<file path="src/rtl/rv_pkg.sv">
// Shared constants and helpers for the fetch-side branch predictor.
package rv_pkg;

  localparam logic [31:0] RV_RESET_PC = 32'h0000_0000;
  localparam logic [31:0] ZERO_INSTR  = 32'h0000_0000;
  localparam logic [31:0] NOP_INSTR   = 32'h0000_0013;

  typedef enum logic [1:0] {
    SNT = 2'b00,
    WNT = 2'b01,
    WT  = 2'b10,
    ST  = 2'b11
  } bht_state_e;

  // Saturating 2-bit counter step toward the resolved outcome.
  function automatic logic [1:0] bht_next(input logic [1:0] cnt, input logic taken);
    logic [1:0] res;
    res = cnt;
    if (taken) begin
      if (cnt != ST) res = cnt + 2'd1;
    end else begin
      if (cnt != SNT) res = cnt - 2'd1;
    end
    return res;
  endfunction

endpackage

</file>
<file path="src/rtl/bp_table.sv">
// Direct-mapped BHT + BTB with one lookup port and one training port.
module bp_table
  import rv_pkg::*;
#(
  parameter int IDX_W = 4,
  parameter int TAG_W = 8
) (
  input  logic              clk,
  input  logic              rst,
  input  logic [IDX_W-1:0]  lookup_idx,
  input  logic [TAG_W-1:0]  lookup_tag,
  output logic              pred_taken,
  output logic [31:0]       pred_target,
  input  logic              upd_valid,
  input  logic [IDX_W-1:0]  upd_idx,
  input  logic [TAG_W-1:0]  upd_tag,
  input  logic              upd_taken,
  input  logic [31:0]       upd_target
);

  localparam int ENTRIES = 2 ** IDX_W;

  logic [1:0]       bht        [ENTRIES];
  logic             btb_valid  [ENTRIES];
  logic [TAG_W-1:0] btb_tag    [ENTRIES];
  logic [31:0]      btb_target [ENTRIES];

  logic btb_hit;

  // Lookup reads pre-update contents; a same-cycle update shows up next cycle.
  assign btb_hit     = btb_valid[lookup_idx] && (btb_tag[lookup_idx] == lookup_tag);
  assign pred_taken  = btb_hit && bht[lookup_idx][1];
  assign pred_target = btb_target[lookup_idx];

  always_ff @(posedge clk) begin
    if (rst) begin
      for (int i = 0; i < ENTRIES; i++) begin
        bht[i[IDX_W-1:0]]       <= WNT;
        btb_valid[i[IDX_W-1:0]] <= 1'b0;
      end
    end else if (upd_valid) begin
      bht[upd_idx] <= bht_next(bht[upd_idx], upd_taken);
      if (upd_taken) btb_valid[upd_idx] <= 1'b1;
    end
  end

  // Tag/target need no reset: they are only observed behind btb_valid.
  always_ff @(posedge clk) begin
    if (!rst && upd_valid && upd_taken) begin
      btb_tag[upd_idx]    <= upd_tag;
      btb_target[upd_idx] <= upd_target;
    end
  end

endmodule

</file>
<file path="src/rtl/if_stage_bp.sv">
// Fetch stage: PC register, predicted next-PC selection and the IF/ID register.
module if_stage_bp
  import rv_pkg::*;
#(
  parameter logic [31:0] RESET_PC = RV_RESET_PC,
  parameter int          IDX_W    = 4,
  parameter int          TAG_W    = 8
) (
  input  logic        clk,
  input  logic        rst,
  input  logic        stall,
  input  logic        flush,
  input  logic [31:0] redirect_pc,
  output logic [31:0] imem_addr,
  input  logic [31:0] imem_rdata,
  input  logic        upd_valid,
  input  logic [31:0] upd_pc,
  input  logic        upd_taken,
  input  logic [31:0] upd_target,
  output logic [31:0] pc_ID,
  output logic [31:0] instr_ID,
  output logic        BP_ID,
  output logic        valid_ID
);

  logic [31:0] pc_q;
  logic [31:0] next_pc;
  logic        pred_taken;
  logic [31:0] pred_target;
  logic        unused_upd_pc_bits;

  assign imem_addr = pc_q;

  bp_table #(
    .IDX_W(IDX_W),
    .TAG_W(TAG_W)
  ) u_bp_table (
    .clk        (clk),
    .rst        (rst),
    .lookup_idx (pc_q[IDX_W+1:2]),
    .lookup_tag (pc_q[IDX_W+TAG_W+1:IDX_W+2]),
    .pred_taken (pred_taken),
    .pred_target(pred_target),
    .upd_valid  (upd_valid),
    .upd_idx    (upd_pc[IDX_W+1:2]),
    .upd_tag    (upd_pc[IDX_W+TAG_W+1:IDX_W+2]),
    .upd_taken  (upd_taken),
    .upd_target (upd_target)
  );

  assign unused_upd_pc_bits = ^{upd_pc[31:IDX_W+TAG_W+2], upd_pc[1:0]};

  assign next_pc = pred_taken ? pred_target : pc_q + 32'd4;

  // Flush beats stall: a mispredict must redirect even while ID is held.
  always_ff @(posedge clk) begin
    if (rst) begin
      pc_q     <= RESET_PC;
      pc_ID    <= 32'd0;
      instr_ID <= ZERO_INSTR;
      BP_ID    <= 1'b0;
      valid_ID <= 1'b0;
    end else if (flush) begin
      pc_q     <= redirect_pc;
      pc_ID    <= 32'd0;
      instr_ID <= ZERO_INSTR;
      BP_ID    <= 1'b0;
      valid_ID <= 1'b0;
    end else if (!stall) begin
      pc_q     <= next_pc;
      pc_ID    <= pc_q;
      instr_ID <= imem_rdata;
      BP_ID    <= pred_taken;
      valid_ID <= 1'b1;
    end
  end

endmodule

</file>
<file path="config.mk">
export PLATFORM = asap7
export DESIGN_NAME = if_stage_bp
export DESIGN_NICKNAME = d
export VERILOG_FILES = /design/src/rtl/rv_pkg.sv /design/src/rtl/bp_table.sv /design/src/rtl/if_stage_bp.sv
export SDC_FILE = /design/constraint.sdc
export NUM_CORES = 1
export LEC_CHECK = 0
export BUFFER_PORTS_ARGS = -buffer_cell BUFx2_ASAP7_75t_R
export CAP_MARGIN = 20
export CORE_MARGIN = 2.5
export CORE_UTILIZATION = 45
export CORNER = TC
export DETAILED_ROUTE_END_ITERATION = 12
export HOLD_SLACK_MARGIN = 10.0
export PLACE_DENSITY = 0.68
export SLEW_MARGIN = 5
export SYNTH_ARGS = -nofsm -noshare
export SYNTH_HDL_FRONTEND = slang
export SYNTH_SLANG_ARGS = --single-unit
</file>
<file path="constraint.sdc">
# times in ps, capacitances in fF
create_clock -name clk -period 681 [get_ports clk]
set_input_delay 34.05 -clock clk [delete_from_list [all_inputs] [get_ports clk]]
set_output_delay 34.05 -clock clk [all_outputs]
set_load 5 [all_outputs]
</file>
<file path="asap7_excerpts/config.mk">
# Some lines of asap7/config.mk
# A value set with ?= is a default, which the design's own settings replace.
export DONT_USE_CELLS          = *x1p*_ASAP7* *xp*_ASAP7*
export DONT_USE_CELLS          += SDF* ICG*
export MIN_ROUTING_LAYER       ?= M2
export MIN_CLK_ROUTING_LAYER   ?= M4
export MAX_ROUTING_LAYER       ?= M7
</file>
<file path="asap7_excerpts/tech.lef">
# Some lines of asap7/lef/asap7_tech_1x_201209.lef
LAYER M2
  TYPE ROUTING ;
  DIRECTION HORIZONTAL ;
  WIDTH 0.018 ;
  PITCH 0.045 0.036 ;
END M2
LAYER M3
  TYPE ROUTING ;
  DIRECTION VERTICAL ;
  PITCH 0.036 ;
  WIDTH 0.018 ;
END M3
LAYER M4
  TYPE ROUTING ;
  DIRECTION HORIZONTAL ;
  PITCH 0.048 ;
  WIDTH 0.024 ;
END M4
LAYER M5
  TYPE ROUTING ;
  DIRECTION VERTICAL ;
  PITCH 0.048 ;
  WIDTH 0.024 ;
END M5
LAYER M6
  TYPE ROUTING ;
  DIRECTION HORIZONTAL ;
  PITCH 0.064 ;
  WIDTH 0.032 ;
END M6
LAYER M7
  TYPE ROUTING ;
  DIRECTION VERTICAL ;
  PITCH 0.064 ;
  WIDTH 0.032 ;
  TYPE ROUTING ;
  DIRECTION VERTICAL ;
END M7
# Some lines of asap7/lef/asap7sc7p5t_28_R_1x_220121a.lef
SITE asap7sc7p5t
  CLASS CORE ;
  SIZE 0.054 BY 0.270 ;
END asap7sc7p5t
</file>
<file path="asap7_excerpts/setRC.tcl">
# Some lines of asap7/setRC.tcl
# kohm/um and fF/um, for estimates until the routed wires are extracted.
set_layer_rc -layer M2 -resistance 4.62311E-02 -capacitance 1.84542E-01
set_layer_rc -layer M3 -resistance 3.63251E-02 -capacitance 1.53955E-01
set_layer_rc -layer M4 -resistance 2.03083E-02 -capacitance 1.89434E-01
set_layer_rc -layer M5 -resistance 1.93005E-02 -capacitance 1.71593E-01
set_layer_rc -layer M6 -resistance 1.18619E-02 -capacitance 1.76146E-01
set_layer_rc -layer M7 -resistance 1.25311E-02 -capacitance 1.47030E-01
set_wire_rc -signal -resistance 3.23151E-02 -capacitance 1.73323E-01
set_wire_rc -clock -resistance 5.13971E-02 -capacitance 1.44549E-01
</file>
<file path="asap7_excerpts/cells.lib">
/* Parts of the Liberty data used for synthesis and timing (excerpt, values as in the source). It
   holds, for a selection of cell families, the type with the most instances after synthesis of run
   1. Some cells of the worst setup path after layout of run 1 are included. Some of that path's
   arcs have their delay table, with only the index points near the path's slews and loads. Where
   several tables fit an arc's edges, the slowest sets its delay; tables that set no delay on this
   path are left out. Further tables are examples, with their first few index points only. All files
   have the units and conditions of the first. Everything else is left out. */
/* asap7/lib/NLDM/asap7sc7p5t_AO_RVT_TT_nldm_211120.lib.gz */
library (asap7sc7p5t_AO_RVT_TT_nldm_211120) {
  delay_model : table_lookup;
  capacitive_load_unit (1,ff);
  leakage_power_unit : "1pW";
  time_unit : "1ps";
  voltage_unit : "1V";
  input_threshold_pct_fall : 50;
  input_threshold_pct_rise : 50;
  nom_temperature : 25;
  nom_voltage : 0.7;
  output_threshold_pct_fall : 50;
  output_threshold_pct_rise : 50;
  slew_lower_threshold_pct_fall : 10;
  slew_lower_threshold_pct_rise : 10;
  slew_upper_threshold_pct_fall : 90;
  slew_upper_threshold_pct_rise : 90;
  operating_conditions (PVT_0P7V_25C) {
    process : 1;
    temperature : 25;
    voltage : 0.7;
  }
  lu_table_template (delay_template_7x7_x1) {
    variable_1 : input_net_transition;
    variable_2 : total_output_net_capacitance;
  }
  power_lut_template (power_template_7x7_x1) {
    variable_1 : input_transition_time;
    variable_2 : total_output_net_capacitance;
  }
  cell (AO21x1_ASAP7_75t_R) {
    area : 0.08748;
    leakage_power () {
      value : 121.333;
    }
    pin (Y) {
      direction : output;
      function : "(A1 * A2) + (B)";
      internal_power () {
        related_pin : "B";
        when : "(!A1 * !A2)";
        rise_power (power_template_7x7_x1) {
          index_1 ("5, 10, 20");
          index_2 ("0.72, 1.44, 2.88");
          values ( \
            "0.101072, 0.105126, 0.108445", \
            "0.096912, 0.100737, 0.104178", \
            "0.092836, 0.0960597, 0.100402" \
          );
        }
      }
    }
    pin (A1) {
      direction : input;
      capacitance : 0.556025;
      rise_capacitance : 0.556025;
      fall_capacitance : 0.547479;
    }
    pin (A2) {
      direction : input;
      capacitance : 0.57002;
      rise_capacitance : 0.57002;
      fall_capacitance : 0.56961;
    }
    pin (B) {
      direction : input;
      capacitance : 0.570737;
      rise_capacitance : 0.56451;
      fall_capacitance : 0.570737;
    }
  }
  cell (AO33x2_ASAP7_75t_R) {
    area : 0.1458;
    pin (Y) {
      direction : output;
      function : "(A1 * A2 * A3) + (B1 * B2 * B3)";
      timing () {
        related_pin : "B3";
        timing_sense : positive_unate;
        timing_type : combinational;
        when : "(A1 * A2 * !A3 * B1 * B2)";
        cell_fall (delay_template_7x7_x1) {
          index_1 ("10, 20");
          index_2 ("1.44, 2.88");
          values ( \
            "42.337, 46.5784", \
            "45.3435, 49.5949" \
          );
        }
      }
    }
    pin (A1) {
      direction : input;
      capacitance : 0.492687;
      rise_capacitance : 0.487809;
      fall_capacitance : 0.492687;
    }
    pin (A2) {
      direction : input;
      capacitance : 0.428966;
      rise_capacitance : 0.428966;
      fall_capacitance : 0.426029;
    }
    pin (A3) {
      direction : input;
      capacitance : 0.462165;
      rise_capacitance : 0.462165;
      fall_capacitance : 0.45874;
    }
    pin (B1) {
      direction : input;
      capacitance : 0.525446;
      rise_capacitance : 0.525077;
      fall_capacitance : 0.525446;
    }
    pin (B2) {
      direction : input;
      capacitance : 0.467888;
      rise_capacitance : 0.467888;
      fall_capacitance : 0.460805;
    }
    pin (B3) {
      direction : input;
      capacitance : 0.489034;
      rise_capacitance : 0.489034;
      fall_capacitance : 0.481269;
    }
  }
}
/* asap7/lib/NLDM/asap7sc7p5t_INVBUF_RVT_TT_nldm_220122.lib.gz */
library (asap7sc7p5t_INVBUF_RVT_TT_nldm_211120) {
  lu_table_template (delay_template_7x7_x1) {
    variable_1 : input_net_transition;
    variable_2 : total_output_net_capacitance;
  }
  cell (BUFx2_ASAP7_75t_R) {
    area : 0.0729;
    pin (Y) {
      direction : output;
      function : "A";
      timing () {
        related_pin : "A";
        timing_sense : positive_unate;
        timing_type : combinational;
        cell_fall (delay_template_7x7_x1) {
          index_1 ("5, 10, 20, 40");
          index_2 ("1.44, 2.88");
          values ( \
            "18.469, 21.5177", \
            "20.1543, 23.2247", \
            "23.8343, 26.8191", \
            "30.2713, 33.4216" \
          );
        }
      }
    }
    pin (A) {
      direction : input;
      capacitance : 0.534279;
      rise_capacitance : 0.534279;
      fall_capacitance : 0.53423;
    }
  }
}
/* asap7/lib/NLDM/asap7sc7p5t_SEQ_RVT_TT_nldm_220123.lib */
library (asap7sc7p5t_SEQ_RVT_TT_nldm_220123) {
  lu_table_template (delay_template_7x7) {
    variable_1 : input_net_transition;
    variable_2 : total_output_net_capacitance;
  }
  power_lut_template (passive_power_template_7x1) {
    variable_1 : input_transition_time;
  }
  cell (DFFHQNx1_ASAP7_75t_R) {
    area : 0.2916;
    leakage_power () {
      value : 229.737;
    }
    pin (QN) {
      direction : output;
      function : "IQN";
    }
    pin (CLK) {
      direction : input;
      capacitance : 0.474736;
      rise_capacitance : 0.474467;
      fall_capacitance : 0.474736;
      internal_power () {
        when : "(!D * !QN)";
        fall_power (passive_power_template_7x1) {
          index_1 ("5, 10");
          values ( \
            "0.573837, 0.570405" \
          );
        }
      }
    }
    pin (D) {
      direction : input;
      capacitance : 0.558822;
      rise_capacitance : 0.558822;
      fall_capacitance : 0.555706;
    }
    ff (IQN,IQNN) {
      clocked_on : "CLK";
      next_state : "!D";
    }
  }
  cell (DFFHQNx3_ASAP7_75t_R) {
    area : 0.32076;
    pin (QN) {
      direction : output;
      function : "IQN";
      timing () {
        related_pin : "CLK";
        timing_sense : non_unate;
        timing_type : rising_edge;
        cell_fall (delay_template_7x7) {
          index_1 ("5, 10, 20");
          index_2 ("5.76, 11.52, 23.04, 46.08");
          values ( \
            "78.444, 90.3344, 107.964, 136.985", \
            "80.1993, 92.085, 109.699, 138.738", \
            "83.527, 95.4134, 113.024, 142.064" \
          );
        }
      }
    }
    pin (CLK) {
      direction : input;
      capacitance : 0.475262;
      rise_capacitance : 0.475262;
      fall_capacitance : 0.474992;
    }
    pin (D) {
      direction : input;
      capacitance : 0.55868;
      rise_capacitance : 0.55868;
      fall_capacitance : 0.555974;
    }
    ff (IQN,IQNN) {
      clocked_on : "CLK";
      next_state : "!D";
    }
  }
}
/* asap7/lib/NLDM/asap7sc7p5t_SIMPLE_RVT_TT_nldm_211120.lib.gz */
library (asap7sc7p5t_SIMPLE_RVT_TT_nldm_211120) {
  lu_table_template (delay_template_7x7_x1) {
    variable_1 : input_net_transition;
    variable_2 : total_output_net_capacitance;
  }
  cell (AND3x1_ASAP7_75t_R) {
    area : 0.08748;
    pin (Y) {
      direction : output;
      function : "(A * B * C)";
      timing () {
        related_pin : "C";
        timing_sense : positive_unate;
        timing_type : combinational;
        cell_fall (delay_template_7x7_x1) {
          index_1 ("10, 20");
          index_2 ("0.72, 1.44");
          values ( \
            "17.0598, 19.7513", \
            "20.4921, 23.1757" \
          );
        }
      }
    }
    pin (A) {
      direction : input;
      capacitance : 0.589755;
      rise_capacitance : 0.589102;
      fall_capacitance : 0.589755;
    }
    pin (B) {
      direction : input;
      capacitance : 0.553015;
      rise_capacitance : 0.553015;
      fall_capacitance : 0.541101;
    }
    pin (C) {
      direction : input;
      capacitance : 0.55229;
      rise_capacitance : 0.55229;
      fall_capacitance : 0.539277;
    }
  }
  cell (NOR2x1_ASAP7_75t_R) {
    area : 0.08748;
    leakage_power () {
      value : 82.0628;
    }
    pin (Y) {
      direction : output;
      function : "(!A * !B)";
    }
    pin (A) {
      direction : input;
      capacitance : 1.00136;
      rise_capacitance : 0.963743;
      fall_capacitance : 1.00136;
    }
    pin (B) {
      direction : input;
      capacitance : 1.01718;
      rise_capacitance : 1.01718;
      fall_capacitance : 1.01471;
    }
  }
  cell (OR4x1_ASAP7_75t_R) {
    area : 0.10206;
    pin (Y) {
      direction : output;
      function : "(A) + (B) + (C) + (D)";
      timing () {
        related_pin : "B";
        timing_sense : positive_unate;
        timing_type : combinational;
        cell_fall (delay_template_7x7_x1) {
          index_1 ("10, 20");
          index_2 ("0.72, 1.44");
          values ( \
            "35.3552, 39.434", \
            "37.5363, 41.6042" \
          );
        }
      }
    }
    pin (A) {
      direction : input;
      capacitance : 0.596175;
      rise_capacitance : 0.596175;
      fall_capacitance : 0.592498;
    }
    pin (B) {
      direction : input;
      capacitance : 0.551855;
      rise_capacitance : 0.541074;
      fall_capacitance : 0.551855;
    }
    pin (C) {
      direction : input;
      capacitance : 0.547777;
      rise_capacitance : 0.537029;
      fall_capacitance : 0.547777;
    }
    pin (D) {
      direction : input;
      capacitance : 0.567232;
      rise_capacitance : 0.554792;
      fall_capacitance : 0.567232;
    }
  }
  cell (XNOR2x2_ASAP7_75t_R) {
    area : 0.16038;
    pin (Y) {
      direction : output;
      function : "(A * B) + (!A * !B)";
      timing () {
        related_pin : "B";
        timing_sense : negative_unate;
        timing_type : combinational;
        when : "!A";
        cell_rise (delay_template_7x7_x1) {
          index_1 ("20, 40");
          index_2 ("1.44, 2.88");
          values ( \
            "32.7222, 36.0274", \
            "37.669, 40.9712" \
          );
        }
      }
    }
    pin (A) {
      direction : input;
      capacitance : 0.972655;
      rise_capacitance : 0.968393;
      fall_capacitance : 0.972655;
    }
    pin (B) {
      direction : input;
      capacitance : 0.940348;
      rise_capacitance : 0.940348;
      fall_capacitance : 0.83577;
    }
  }
}
</file>
== Word-level counts from Yosys, hierarchy flattened ==
Memories as Yosys holds them, arrays and structs flattened. A register that Yosys moved wholly into a read port is not among the register bits.
Cells that the tools add are included.
Operators by class
  $add $sub $neg: 3
  equality and inequality tests: 3
  mux-type cells: 33
  reductions and logical operators: 9
Operators by type and width (count)
  $mux 32: 3
  $mux 4: 10
  $add 32x3->32 const B: 1
  $mux 1: 14
  $mux 2: 6
  $eq 8x8->1: 1
  $logic_and 1x1->1: 4
  $reduce_or 2->1: 2
  $add 2x1->2 const B: 1
  $ne 2x1->1 const B: 1
  $ne 2x2->1 const B: 1
  $reduce_bool 2->1: 1
  $sub 2x1->2 const B: 1
  $logic_not 1->1: 1
  $reduce_or 1->1: 1
Word-level totals
  bits in registers: 98
  memory bits (writable): 688
  input bits: 134
  output and inout bits: 98
  word-level logic and storage cells: 57
  memories: 4
Memories
  u_bp_table.btb_target: depth 16, bits a word 32, rd ports 1, clocked after Yosys merged registers in 1, write ports 1, RTL line bp_table.sv:26  | logic [31:0] btb_target [ENTRIES];
  u_bp_table.btb_tag: depth 16, bits a word 8, rd ports 1, clocked after Yosys merged registers in 1, write ports 1, RTL line bp_table.sv:25  | logic [TAG_W-1:0] btb_tag [ENTRIES];
  u_bp_table.bht: depth 16, bits a word 2, rd ports 2, clocked after Yosys merged registers in 1, write ports 16, RTL line bp_table.sv:23  | logic [1:0] bht [ENTRIES];
  u_bp_table.btb_valid: depth 16, bits a word 1, rd ports 1, clocked after Yosys merged registers in 1, write ports 16, RTL line bp_table.sv:24  | logic btb_valid [ENTRIES];

== Depth between registers and ports, before layout ==
Gate-level depths: netlist of run 1.
  word-level depth: 8
  gate-level depth with buffers: 15
  mapped depth without buffers: 10

== Hierarchy ==
From an unflattened synthesis of run 1, not the netlist that was laid out.
Unflattened totals
  cells, all modules: 4449
  area, all modules: 544.140 µm²
Modules (own cells, without submodules)
  bp_table: instances 1, cells each 3833, area each 470.059 µm², sequential area each 200.621 µm²
  if_stage_bp: instances 1, cells each 616, area each 74.081 µm², sequential area each 28.577 µm²

== Worst setup path after synthesis of run 1 ==
OpenSTA, ideal clock, no wires.
  kind: reg2reg
  start point: register with a tool-made name
  end point: register pc_q[0] (netlist: imem_addr[0])
  library setup time: 20.3 ps
  arrival: 418.0 ps
  data required time: 660.7 ps
  path slack: 242.8 ps
  cell stages (with the launch flop): 14
  period minus slack after synthesis: 438.2 ps
  path through: DFFHQNx1 > BUFx3 > BUFx2 > NOR2x1 > AO22x1 > OR3x1 > OA211x2 > AOI211x1 > AND4x1 > BUFx6f > AND2x2 > BUFx2 > AO21x1 > OA211x2
RTL lines
  end signal, assigned: RTL line if_stage_bp.sv:64  | pc_q <= redirect_pc;
  end signal, assigned: RTL line if_stage_bp.sv:70  | pc_q <= next_pc;
  end, declared: RTL line if_stage_bp.sv:26  | logic [31:0] pc_q;

== Cells and area after synthesis of run 1, for the excerpt's cell types ==
Cells by type
  DFFHQNx1: count 790, area 230.364 µm²
  AO21x1: count 775, area 67.797 µm²
  NOR2x1: count 573, area 50.126 µm²
  BUFx2: count 360, area 26.244 µm²
  AND3x1: count 124, area 10.848 µm²
  XNOR2x2: count 16, area 2.566 µm²
  OR4x1: count 13, area 1.327 µm²
  AO33x2: count 1, area 0.146 µm²
  types not in the excerpt (30): count 1737, area 150.276 µm²
  total: count 4389, area 539.693 µm²

== Slew, load and delay along the final worst setup path of run 1 ==
With extracted wires. A load is pins plus wire; the timer also models wire resistance, so a delay can differ from the table's value at that load.
Start of the path
  kind: reg2reg
  clock arrival at the launching flip-flop: 101.8 ps
Arc by arc
  DFFHQNx3: timing arc CLK->QN, transitions rise->fall, wire delay to the input 0.0 ps, input transition 17.6 ps, load capacitance 18.87 fF, cell delay 100.8 ps, output arrival 202.6 ps
  BUFx10: timing arc A->Y, transitions fall->fall, wire delay to the input 1.9 ps, input transition 80.8 ps, load capacitance 79.73 fF, cell delay 56.4 ps, output arrival 260.9 ps
  OA211x2: timing arc C->Y, transitions fall->fall, wire delay to the input 38.5 ps, input transition 138.6 ps, load capacitance 0.64 fF, cell delay 78.0 ps, output arrival 377.5 ps
  OR3x1: timing arc B->Y, transitions fall->fall, wire delay to the input 0.0 ps, input transition 16.6 ps, load capacitance 0.67 fF, cell delay 29.9 ps, output arrival 407.4 ps
  AND3x1: timing arc C->Y, transitions fall->fall, wire delay to the input 0.1 ps, input transition 12.3 ps, load capacitance 0.79 fF, cell delay 18.1 ps, output arrival 425.6 ps
  AO21x1: timing arc B->Y, transitions fall->fall, wire delay to the input 0.1 ps, input transition 11.0 ps, load capacitance 2.44 fF, cell delay 28.7 ps, output arrival 454.4 ps
  XNOR2x2: timing arc B->Y, transitions fall->rise, wire delay to the input 0.7 ps, input transition 23.2 ps, load capacitance 0.69 fF, cell delay 31.8 ps, output arrival 486.8 ps
  AND3x1: timing arc C->Y, transitions rise->rise, wire delay to the input 0.1 ps, input transition 10.1 ps, load capacitance 5.44 fF, cell delay 44.3 ps, output arrival 531.2 ps
  NAND2x2: timing arc A->Y, transitions rise->fall, wire delay to the input 1.4 ps, input transition 55.2 ps, load capacitance 14.69 fF, cell delay 36.5 ps, output arrival 569.0 ps
  BUFx6f: timing arc A->Y, transitions fall->fall, wire delay to the input 0.8 ps, input transition 58.0 ps, load capacitance 10.18 fF, cell delay 35.7 ps, output arrival 605.6 ps
  OR4x1: timing arc B->Y, transitions fall->fall, wire delay to the input 1.0 ps, input transition 19.7 ps, load capacitance 0.78 fF, cell delay 37.8 ps, output arrival 644.4 ps
  AO33x2: timing arc B3->Y, transitions fall->fall, wire delay to the input 0.1 ps, input transition 16.9 ps, load capacitance 0.58 fF, cell delay 41.9 ps, output arrival 686.3 ps
  BUFx2: timing arc A->Y, transitions fall->fall, wire delay to the input 0.0 ps, input transition 14.2 ps, load capacitance 0.72 fF, cell delay 20.2 ps, output arrival 706.6 ps
At the end point
  arrival: 706.6 ps
  data required time: 776.0 ps
  path slack: 69.4 ps

==> results of run 1 <==
cells by family after synthesis:
group           after synthesis  share of synthesized area
flops                       790                     0.4268
xor+xnor                     19                   0.005700
buf+inv                     819                    0.08761
fa+ha+maj                     2                  0.0004863
simple gates               1434                     0.2339
compound gates             1325                     0.2454
power breakdown:
part	leakage (nW)	switching [mW]	internal, mW	total [mW]
registers	178	0.166	1.74	1.90
clock network	29.2	0.493	0.564	1.06
logic	304	0.360	0.488	0.849
total	511	1.02	2.79	3.81
final cells by class:
class	instances	area share
Clock inverter	13	0.002076
Multi-Input combinational cell	2780	0.4443
Inverter	442	0.03290
Sequential cell	790	0.3907
Clock buffer	66	0.03063
Tap cell	318	0.01572
Timing Repair Buffer	642	0.08365
through the flow:
step	cells	area, um^2	util	worst slack, ps	hold slack, ps
after global placement	4606	543.8	0.4589	105.5	51.22
after CTS	5051	589.8	0.4977	94.87	10.19
after global routing	5051	589.8	0.4977	71.50	11.28
after detailed placement	4606	543.8	0.4589	105.9	51.77
after floorplan	4389	539.7	-	242.8	41.05
final	5051	589.8	0.4977	69.39	19.95
state kept, by name (all words and copies together) (netlist names), named ones only:
name / flops
BP_ID: 1
imem_addr: 32
instr_ID: 32
pc_ID: 32
u_bp_table.bht: 32
u_bp_table.btb_tag: 128
u_bp_table.btb_target: 512
u_bp_table.btb_valid: 16
valid_ID: 1
critical path, cell delays in order (launching register included):
cell	delay (ps)
DFFHQNx3	101
BUFx10	56
OA211x2	78
OR3x1	30
AND3x1	18
AO21x1	29
XNOR2x2	32
AND3x1	44
NAND2x2	36
BUFx6f	36
OR4x1	38
AO33x2	42
BUFx2	20
layer usage:
metal  vias to the layer above  GRT usage
M1                       15110          -
M2                       21310     0.2433
M3                        2228     0.1891
M4                         166    0.02228
M5                           2    0.01221
M6                           0          0
M7                           -          0
placed cells by master (no fill, tap or decap), drive strengths merged, types with 9 or more instances in the layout:
| master | instances |
|---|---|
| OAI22 | 18 |
| BUF | 708 |
| AND2 | 158 |
| XNOR2 | 18 |
| INV | 454 |
| OAI21 | 27 |
| OA211 | 371 |
| AOI22 | 9 |
| NOR2 | 573 |
| AOI21 | 17 |
| AND3 | 124 |
| DFFHQN | 790 |
| OR4 | 13 |
| OA21 | 80 |
| AO21 | 775 |
| NAND2 | 338 |
| OR3 | 162 |
| OR2 | 48 |
what timing repair did:
action,CTS,global route
endpoints found under the hold margin,717,0
hold buffers,366,0
setup buffers,0,0
gates resized for setup,0,0
worst paths after layout:
kind | startpoint | slack, ps | end | cells after the start
worst max-delay path | flop | 69 | imem_addr[25]$_SDFFE_PP0P_ | 12
worst min-delay path | imem_rdata[12] | 20 | instr_ID[12]$_SDFFE_PP0N_ | 5
worst max register to register | flop | 69 | imem_addr[25]$_SDFFE_PP0P_ | 12
worst min register to register | u_bp_table.btb_valid[4]$_DFF_P_ | 52 | u_bp_table.btb_valid[4]$_DFF_P_ | 1
==> flow_summary.toml, run 1 <==
[synthesis]
ys_seq_area_frac = 0.4268
synth_nets = 4523
avgSynthCellArea_um2 = 0.1230
ys_top_cells_by_area = "DFFHQNx1 (43%), AO21x1 (13%), NOR2x1 (9.3%)"
syn_area_um2 = 539.7
async_flop_share = 0
synthTopCellsByCount = "DFFHQNx1 (790), AO21x1 (775), NOR2x1 (573)"
synth_seq_cells = 790
yosysTopAreaCell = "DFFHQNx1"
synth_top_cell_area_share = 0.4268
synthMostInstantiatedCell = "DFFHQNx1"
yosys_most_used_dff = "DFFHQNx1"
synthDistinctLibCells = 38
synth_warnings = 1
synth_cells = 4389

[layout]
n_antenna_cell = 0
nFillCells = 5922
register_area_um2 = 230.5
fin_nets = 4833
multiInputGateArea_um2 = 262.0
layout-drive-gt1-share = 0.2992
areaGrowthSynthToFinish_pct = 9.285

[die]
core-area_um2 = 1185
die_w_um = 39.63
die_area_um2 = 1571
design.portCount = 232
initial_core_util = 0.4554
die_y_um = 39.63
num_rows = 127

[placement]
gp_congestion = 0.5803
io_buffers = 211
place.detailed.hpwl_um = 7764

[run]
drv_cap = 0

[sta]
setup-tns-final_ps = 0
finalHoldViolations = 0
fin_crit_ps = 611.6
setup_viol = 0
rsz0062_at_grt = "no"
timing.slew.headroom = 0.1866
tightest_slew_ps = 260.3
fin_skew_ps = 11.09
max_freq_mhz = 1635
maxSlewViolCount = 0
finalCritPeriodShare = 0.8981

[worst_setup_path]
critPathLaunchType = "flop"
worstPathMaxFanout = 95
crit_type = "reg2reg"
worstPathArrival_ps = 707
end_kind = "flop"
worstPathRequired_ps = 776

[clock_tree]
clk_pin_slew_ps = 19
cts_root_buf = "BUFx8"
cts_made_buffers = 43
h-tree-depth = 2
cts_tree = "built"
clock-sinks = 790
clockBufferDepth = 3
clk_latency_ps = 103

[routing]
routed_wl_um = 13170
ant_nets = 0
route.detailed.drc = 0
vias_per_cell = 7.686
route.m4.wl_um = 1463
drtPass1Iterations = 4
wl_m3_um = 6070
dr_total_vias = 38820
drtIter0Drc = 957
wl_m2_um = 5410
routedWlPerCell_um = 2.607

[global_route]
grt_usage = 0.09634
grt_max_degree = 110
grt_pass1_wl_um = 19290
gr-total-overflow = 0
grt_pass1_vias = 33110

[power_and_ir_drop]
p_leak_nw = 510.7
power_mw = 3.808
power_density_nw_per_um2 = 6456
ir_drop_uv = 3072

[run_status]
status = "finished clean"

[worst_hold_path]
hold_path_class = "in2reg"
Power figures use the tool's default switching activity.
==> inputs of run 2 (changes only) <==
--- a/config.mk
+++ b/config.mk
@@ -16,4 +16,6 @@
 export SLEW_MARGIN = 5
 export SYNTH_ARGS = -nofsm -noshare
 export SYNTH_HDL_FRONTEND = slang
+export SYNTH_HIERARCHICAL = 1
+export SYNTH_MINIMUM_KEEP_SIZE = 0
 export SYNTH_SLANG_ARGS = --single-unit
==> flow_summary.toml, run 2 <==
[layout]
finalNonFillerCells = 5109
areaGrowthSynthToFinish_pct = 8.598
regMostFlops = "u_bp_table/btb_target"
fin_nets = 4891
layout-drive-gt1-share = 0.2989
reg.largest.list = "u_bp_table/btb_target (512), u_bp_table/btb_tag (128)"
final_cell_mix = "AO21x1 (847), DFFHQNx1 (786), BUFx2 (580)"
n_antenna_cell = 0
nFillCells = 5964
layout_commonest_cell = "AO21x1"
largest_reg_flops = 512

[worst_setup_path]
worstPathRequired_ps = 777
crit_type = "reg2reg"
worstPathArrival_ps = 717
critPathLaunchType = "flop"
end_kind = "flop"
rrSetupSlack_ps = 60
worstPathMaxFanout = 141

[synthesis]
synthDistinctLibCells = 39
synth_fa_ha_area_frac = 0.0004823
synthMostInstantiatedCell = "AO21x1"
syn_area_um2 = 544.1
synth_comb_area_leader = "compound AO/OA/AOI/OAI gates"
synth_cells = 4449
synth_compound_area_frac = 0.2551
yosysTopAreaCell = "DFFHQNx1"
synthTopCellsByCount = "AO21x1 (847), DFFHQNx1 (786), NOR2x1 (569)"
avgSynthCellArea_um2 = 0.1223
synth_seq_cells = 786
synth_xor_area_frac = 0.003832
yosys_most_used_dff = "DFFHQNx1"
synth_nets = 4583
synth-simple-area-share = 0.2233
synth_warnings = 33
ys_seq_area_frac = 0.4212
async_flop_share = 0
synth_top_cell_area_share = 0.4212
ys_top_cells_by_area = "DFFHQNx1 (42%), AO21x1 (14%), NOR2x1 (9.1%)"

[clock_tree]
cts_tree = "built"
clk_pin_slew_ps = 18
cts_made_buffers = 43
clockBufferDepth = 3
h-tree-depth = 2
clock-sinks = 786
cts_resized = 0
cts_root_buf = "BUFx8"
cts_hold_buf = 362
cts_setup_buffers = 0
clk_latency_ps = 103

[power_and_ir_drop]
power_mw = 3.731
ir_drop_uv = 2408
p_leak_nw = 515.0
power_density_nw_per_um2 = 6314

[die]
die_y_um = 39.77
num_rows = 128
initial_core_util = 0.4535
core-area_um2 = 1200
die_area_um2 = 1582
die_w_um = 39.77
design.portCount = 232

[sta]
worst_slack_ps = 60.22
tightest_slew_ps = 368.0
maxSlewViolCount = 161
fin_crit_ps = 620.8
fin_skew_ps = 10.70
setup_viol = 0
setup-tns-final_ps = 0
max_freq_mhz = 1611
timing.slew.headroom = -0.1501
finalHoldViolations = 0
finalCritPeriodShare = 0.9116
rsz0062_at_grt = "no"

[routing]
ant_nets = 0
routed_wl_um = 13090
route.detailed.drc = 0
routedWlPerCell_um = 2.563
dr_total_vias = 39040
drtPass1Iterations = 4
vias_per_cell = 7.641
drtIter0Drc = 968

[global_route]
grt_pass1_vias = 33370
grt_pass1_wl_um = 19270
grt_usage = 0.09570
grt_max_degree = 142
gr-total-overflow = 0

[run_status]
status = "complete, but fails checks"
violations = "slew limit"

[placement]
place_worst_setup_slack_ps = 91.84
io_buffers = 211
place.detailed.hpwl_um = 7698
gp_congestion = 0.5657
dp_cells = 4671

[worst_hold_path]
hold_path_class = "in2reg"

[run]
drv_cap = 0
==> run 2: cell count changes after synthesis, sizes merged, moves of 9 or more <==
| cell | change |
|---|---|
| AO21 | +72 |
| INV | +47 |
| AND3 | -28 |
| OA21 | +24 |
| OAI22 | -18 |
| OR3 | -17 |
| AND2 | -11 |
| AOI211 | +11 |
| OR4 | +11 |
| OA211 | +9 |
==> run 2: final timing paths <==
check                                                     start                               to  depth (start not counted)
worst max register to register        imem_addr[2]$_SDFFE_PP0P_        imem_addr[4]$_SDFFE_PP0P_                         11
worst min-delay path                            redirect_pc[12]       imem_addr[12]$_SDFFE_PP0P_                          5
worst min register to register  u_bp_table/btb_valid[7]$_DFF_P_  u_bp_table/btb_valid[7]$_DFF_P_                          1
worst max-delay path                  imem_addr[2]$_SDFFE_PP0P_        imem_addr[4]$_SDFFE_PP0P_                         11
==> run 2: area by class of cell <==
type,instances,area [um^2],area share
clock inverters,6,0.7582,0.001283
multi-input cells,2797,262.7,0.4446
inverters,489,21.64,0.03661
well taps,321,9.360,0.01584
clock buffers,70,17.53,0.02966
flip-flops and latches,786,229.2,0.3879
repair buffers,640,49.75,0.08418
==> run 2: per-stage QoR <==
step | utilization | cell area (um^2) | hold slack [ps]
after CTS | 0.4924 | 590.9 | 10.91
final | 0.4924 | 590.9 | 20.57
after global routing | 0.4924 | 590.9 | 13.60
after global placement | 0.4552 | 546.3 | 51.04
after floorplan | - | 544.1 | 40.16
after detailed placement | 0.4552 | 546.3 | 51.63
==> run 2: critical path: stages, from the launching register on <==
cell	delay, ps
DFFHQNx1	79
INVx4	41
BUFx6f	47
BUFx6f	47
OA211x2	86
OR3x1	33
OA211x2	36
AO21x1	28
AND2x2	24
OR4x1	36
OA211x2	37
BUFx2	20
==> run 2: logic make-up after synthesis <==
family / after synthesis
simple gates: 1379
fa+ha+maj: 2
xor+xnor: 13
flops: 786
compound gates: 1403
buf+inv: 866
==> run 2: where the power goes <==
group | switching (mW) | internal [mW] | total (mW)
Sequential | 0.155 | 1.72 | 1.88
Clock | 0.479 | 0.537 | 1.02
Combinational | 0.361 | 0.478 | 0.840
Total | 0.996 | 2.74 | 3.73
==> run 2: per-layer routing <==
| layer | routed length, um | share of wire | GRT usage |
|---|---|---|---|
| M2 | 5379 | 0.41 | 0.2435 |
| M3 | 6046 | 0.46 | 0.1886 |
| M4 | 1471 | 0.11 | 0.01972 |
| M5 | 196 | 0.015 | 0.01235 |
| M6 | 0 | 0 | 0 |
| M7 | 0 | 0 | 0 |
==> inputs of run 3 (changes only) <==
==> constraint.sdc (replaced) <==
# times in ps, capacitances in fF
create_clock -name clk -period 681 [get_ports clk]
set_input_delay 102.15 -clock clk [delete_from_list [all_inputs] [get_ports clk]]
set_output_delay 102.15 -clock clk [all_outputs]
set_load 5 [all_outputs]
==> flow_summary.toml, run 3 (synthesis results as in run 2) <==
[die]
design.portCount = 232
core-area_um2 = 1200
die_area_um2 = 1582
num_rows = 128
initial_core_util = 0.4535
die_y_um = 39.77
die_w_um = 39.77

[clock_tree]
cts_setup_buffers = 0
h-tree-depth = 2
cts_hold_buf = 0
clock-sinks = 786
clockBufferDepth = 3
clk_latency_ps = 109
cts_resized = 0
clk_pin_slew_ps = 19
cts_tree = "built"
cts_root_buf = "BUFx8"
cts_made_buffers = 44

[placement]
placed_cell_area_um2 = 545.4
dp_cells = 4665
place.detailed.hpwl_um = 7619
io_buffers = 211
gp_congestion = 0.5653

[sta]
whs_ps = 25.92
max_freq_mhz = 1601
fin_crit_ps = 624.7
fin_skew_ps = 14.59
timing.slew.headroom = 0.2243
finalHoldViolations = 0
setup-tns-final_ps = 0
finalCritPeriodShare = 0.9174
tightest_slew_ps = 248.2
setup_viol = 0
maxSlewViolCount = 0
rsz0062_at_grt = "no"

[worst_setup_path]
r2r_end = "imem_addr[17]$_SDFFE_PP0P_"
end_kind = "flop"
rr_worst_depth = 9
worstPathArrival_ps = 716
slowest_delay_ps = 95
worstPathMaxFanout = 129
critPathLaunchType = "flop"
critPathTopFamily = "compound AO/OA/AOI/OAI gates"
crit_cells = 9
rrSetupSlack_ps = 56
reg2reg_from = "imem_addr[2]$_SDFFE_PP0P_"
worstPathRequired_ps = 772
crit_type = "reg2reg"
slowest_stage = "BUFx10"
cp_num_buf_inv = 3
cp_cell_sequence = "INVx4, BUFx10, BUFx10, OA211x2, AO21x1, OA211x2, AO21x1, OA21x2, AO32x1"

[run]
drv_cap = 0

[global_route]
grt_usage = 0.09138
grt_max_degree = 137
grt_pass1_wl_um = 18340
grt_pass1_vias = 31410
gr-total-overflow = 0

[power_and_ir_drop]
power_density_nw_per_um2 = 6529
p_leak_nw = 487.4
power_mw = 3.687
ir_drop_uv = 2460

[layout]
finalNonFillerCells = 4746
layout_commonest_cell = "AO21x1"
areaGrowthSynthToFinish_pct = 3.770
fin_nets = 4525
nFillCells = 6044
final_cell_mix = "AO21x1 (847), DFFHQNx1 (786), NOR2x1 (569)"
largest_reg_flops = 512
reg.largest.list = "u_bp_table/btb_target (512), u_bp_table/btb_tag (128)"
stdcell_area_um2 = 564.7
layout-drive-gt1-share = 0.2414
regMostFlops = "u_bp_table/btb_target"
n_antenna_cell = 0

[worst_hold_path]
hold_path_class = "in2reg"
min_path_cells = 2
worstHoldStart = "redirect_pc[4]"
min_to = "imem_addr[4]$_SDFFE_PP0P_"

[routing]
vias_per_cell = 7.811
route.m4.wl_um = 1368
drtPass1Iterations = 4
wl_m3_um = 5626
drtIter0Drc = 938
ant_nets = 0
routed_wl_um = 12550
wl_m2_um = 5311
routedWlPerCell_um = 2.645
dr_total_vias = 37070
route.detailed.drc = 0

[run_status]
status = "finished clean"
## run 3: cell count changes in the layout (fill, tap and decap cells not counted), moves of 2 or more
cell        change
BUFx3           -7
BUFx6f          +3
INVx3           +2
BUFx2         -365
CKINVDCx11      +3
INVx5           +3
## run 3: worst max-delay path by stage
stage	to	startpoint	slack [ps]
after global routing	imem_addr[16]$_SDFFE_PP0P_	imem_addr[3]$_SDFFE_PP0P_	65
after detailed placement	imem_addr[11]$_SDFFE_PP0P_	imem_addr[2]$_SDFFE_PP0P_	103
final	imem_addr[17]$_SDFFE_PP0P_	imem_addr[2]$_SDFFE_PP0P_	56
after global placement	imem_addr[11]$_SDFFE_PP0P_	imem_addr[2]$_SDFFE_PP0P_	105
after CTS	imem_addr[7]$_SDFFE_PP0P_	imem_addr[3]$_SDFFE_PP0P_	89
after floorplan	imem_addr[11]$_SDFFE_PP0P_	imem_addr[2]$_SDFFE_PP0P_	163
## run 3: per-layer routing
| metal | global-route usage | vias to the layer above |
|---|---|---|
| M7 | 0 | - |
| M3 | 0.1744 | 1986 |
| M5 | 0.01437 | 2 |
| M2 | 0.2329 | 20400 |
| M6 | 0 | 0 |
| M4 | 0.02318 | 141 |
| M1 | - | 14540 |
## run 3: cell type report
cell class	count	area [um^2]	share of cell area
timing repair buffer	273	22.98	0.04069
clock inverter	14	2.114	0.003744
sequential	786	229.2	0.4059
tap	321	9.360	0.01658
inverter	489	21.64	0.03832
multi-input combinational	2797	262.7	0.4652
clock buffer	66	16.66	0.02951
## run 3: through the flow
stage               setup WS, ps    util
detailed placement         102.7  0.4545
global placement           104.5  0.4545
finish                     56.26  0.4705
floorplan                  162.9       -
global route               65.31  0.4705
CTS                        88.51  0.4702
## run 3: report_power, final
| part | switching (mW) | leakage [nW] | internal [mW] |
|---|---|---|---|
| combinational | 0.347 | 283 | 0.444 |
| sequential | 0.156 | 177 | 1.72 |
| clock | 0.501 | 27.6 | 0.521 |
| total | 1.00 | 487 | 2.68 |
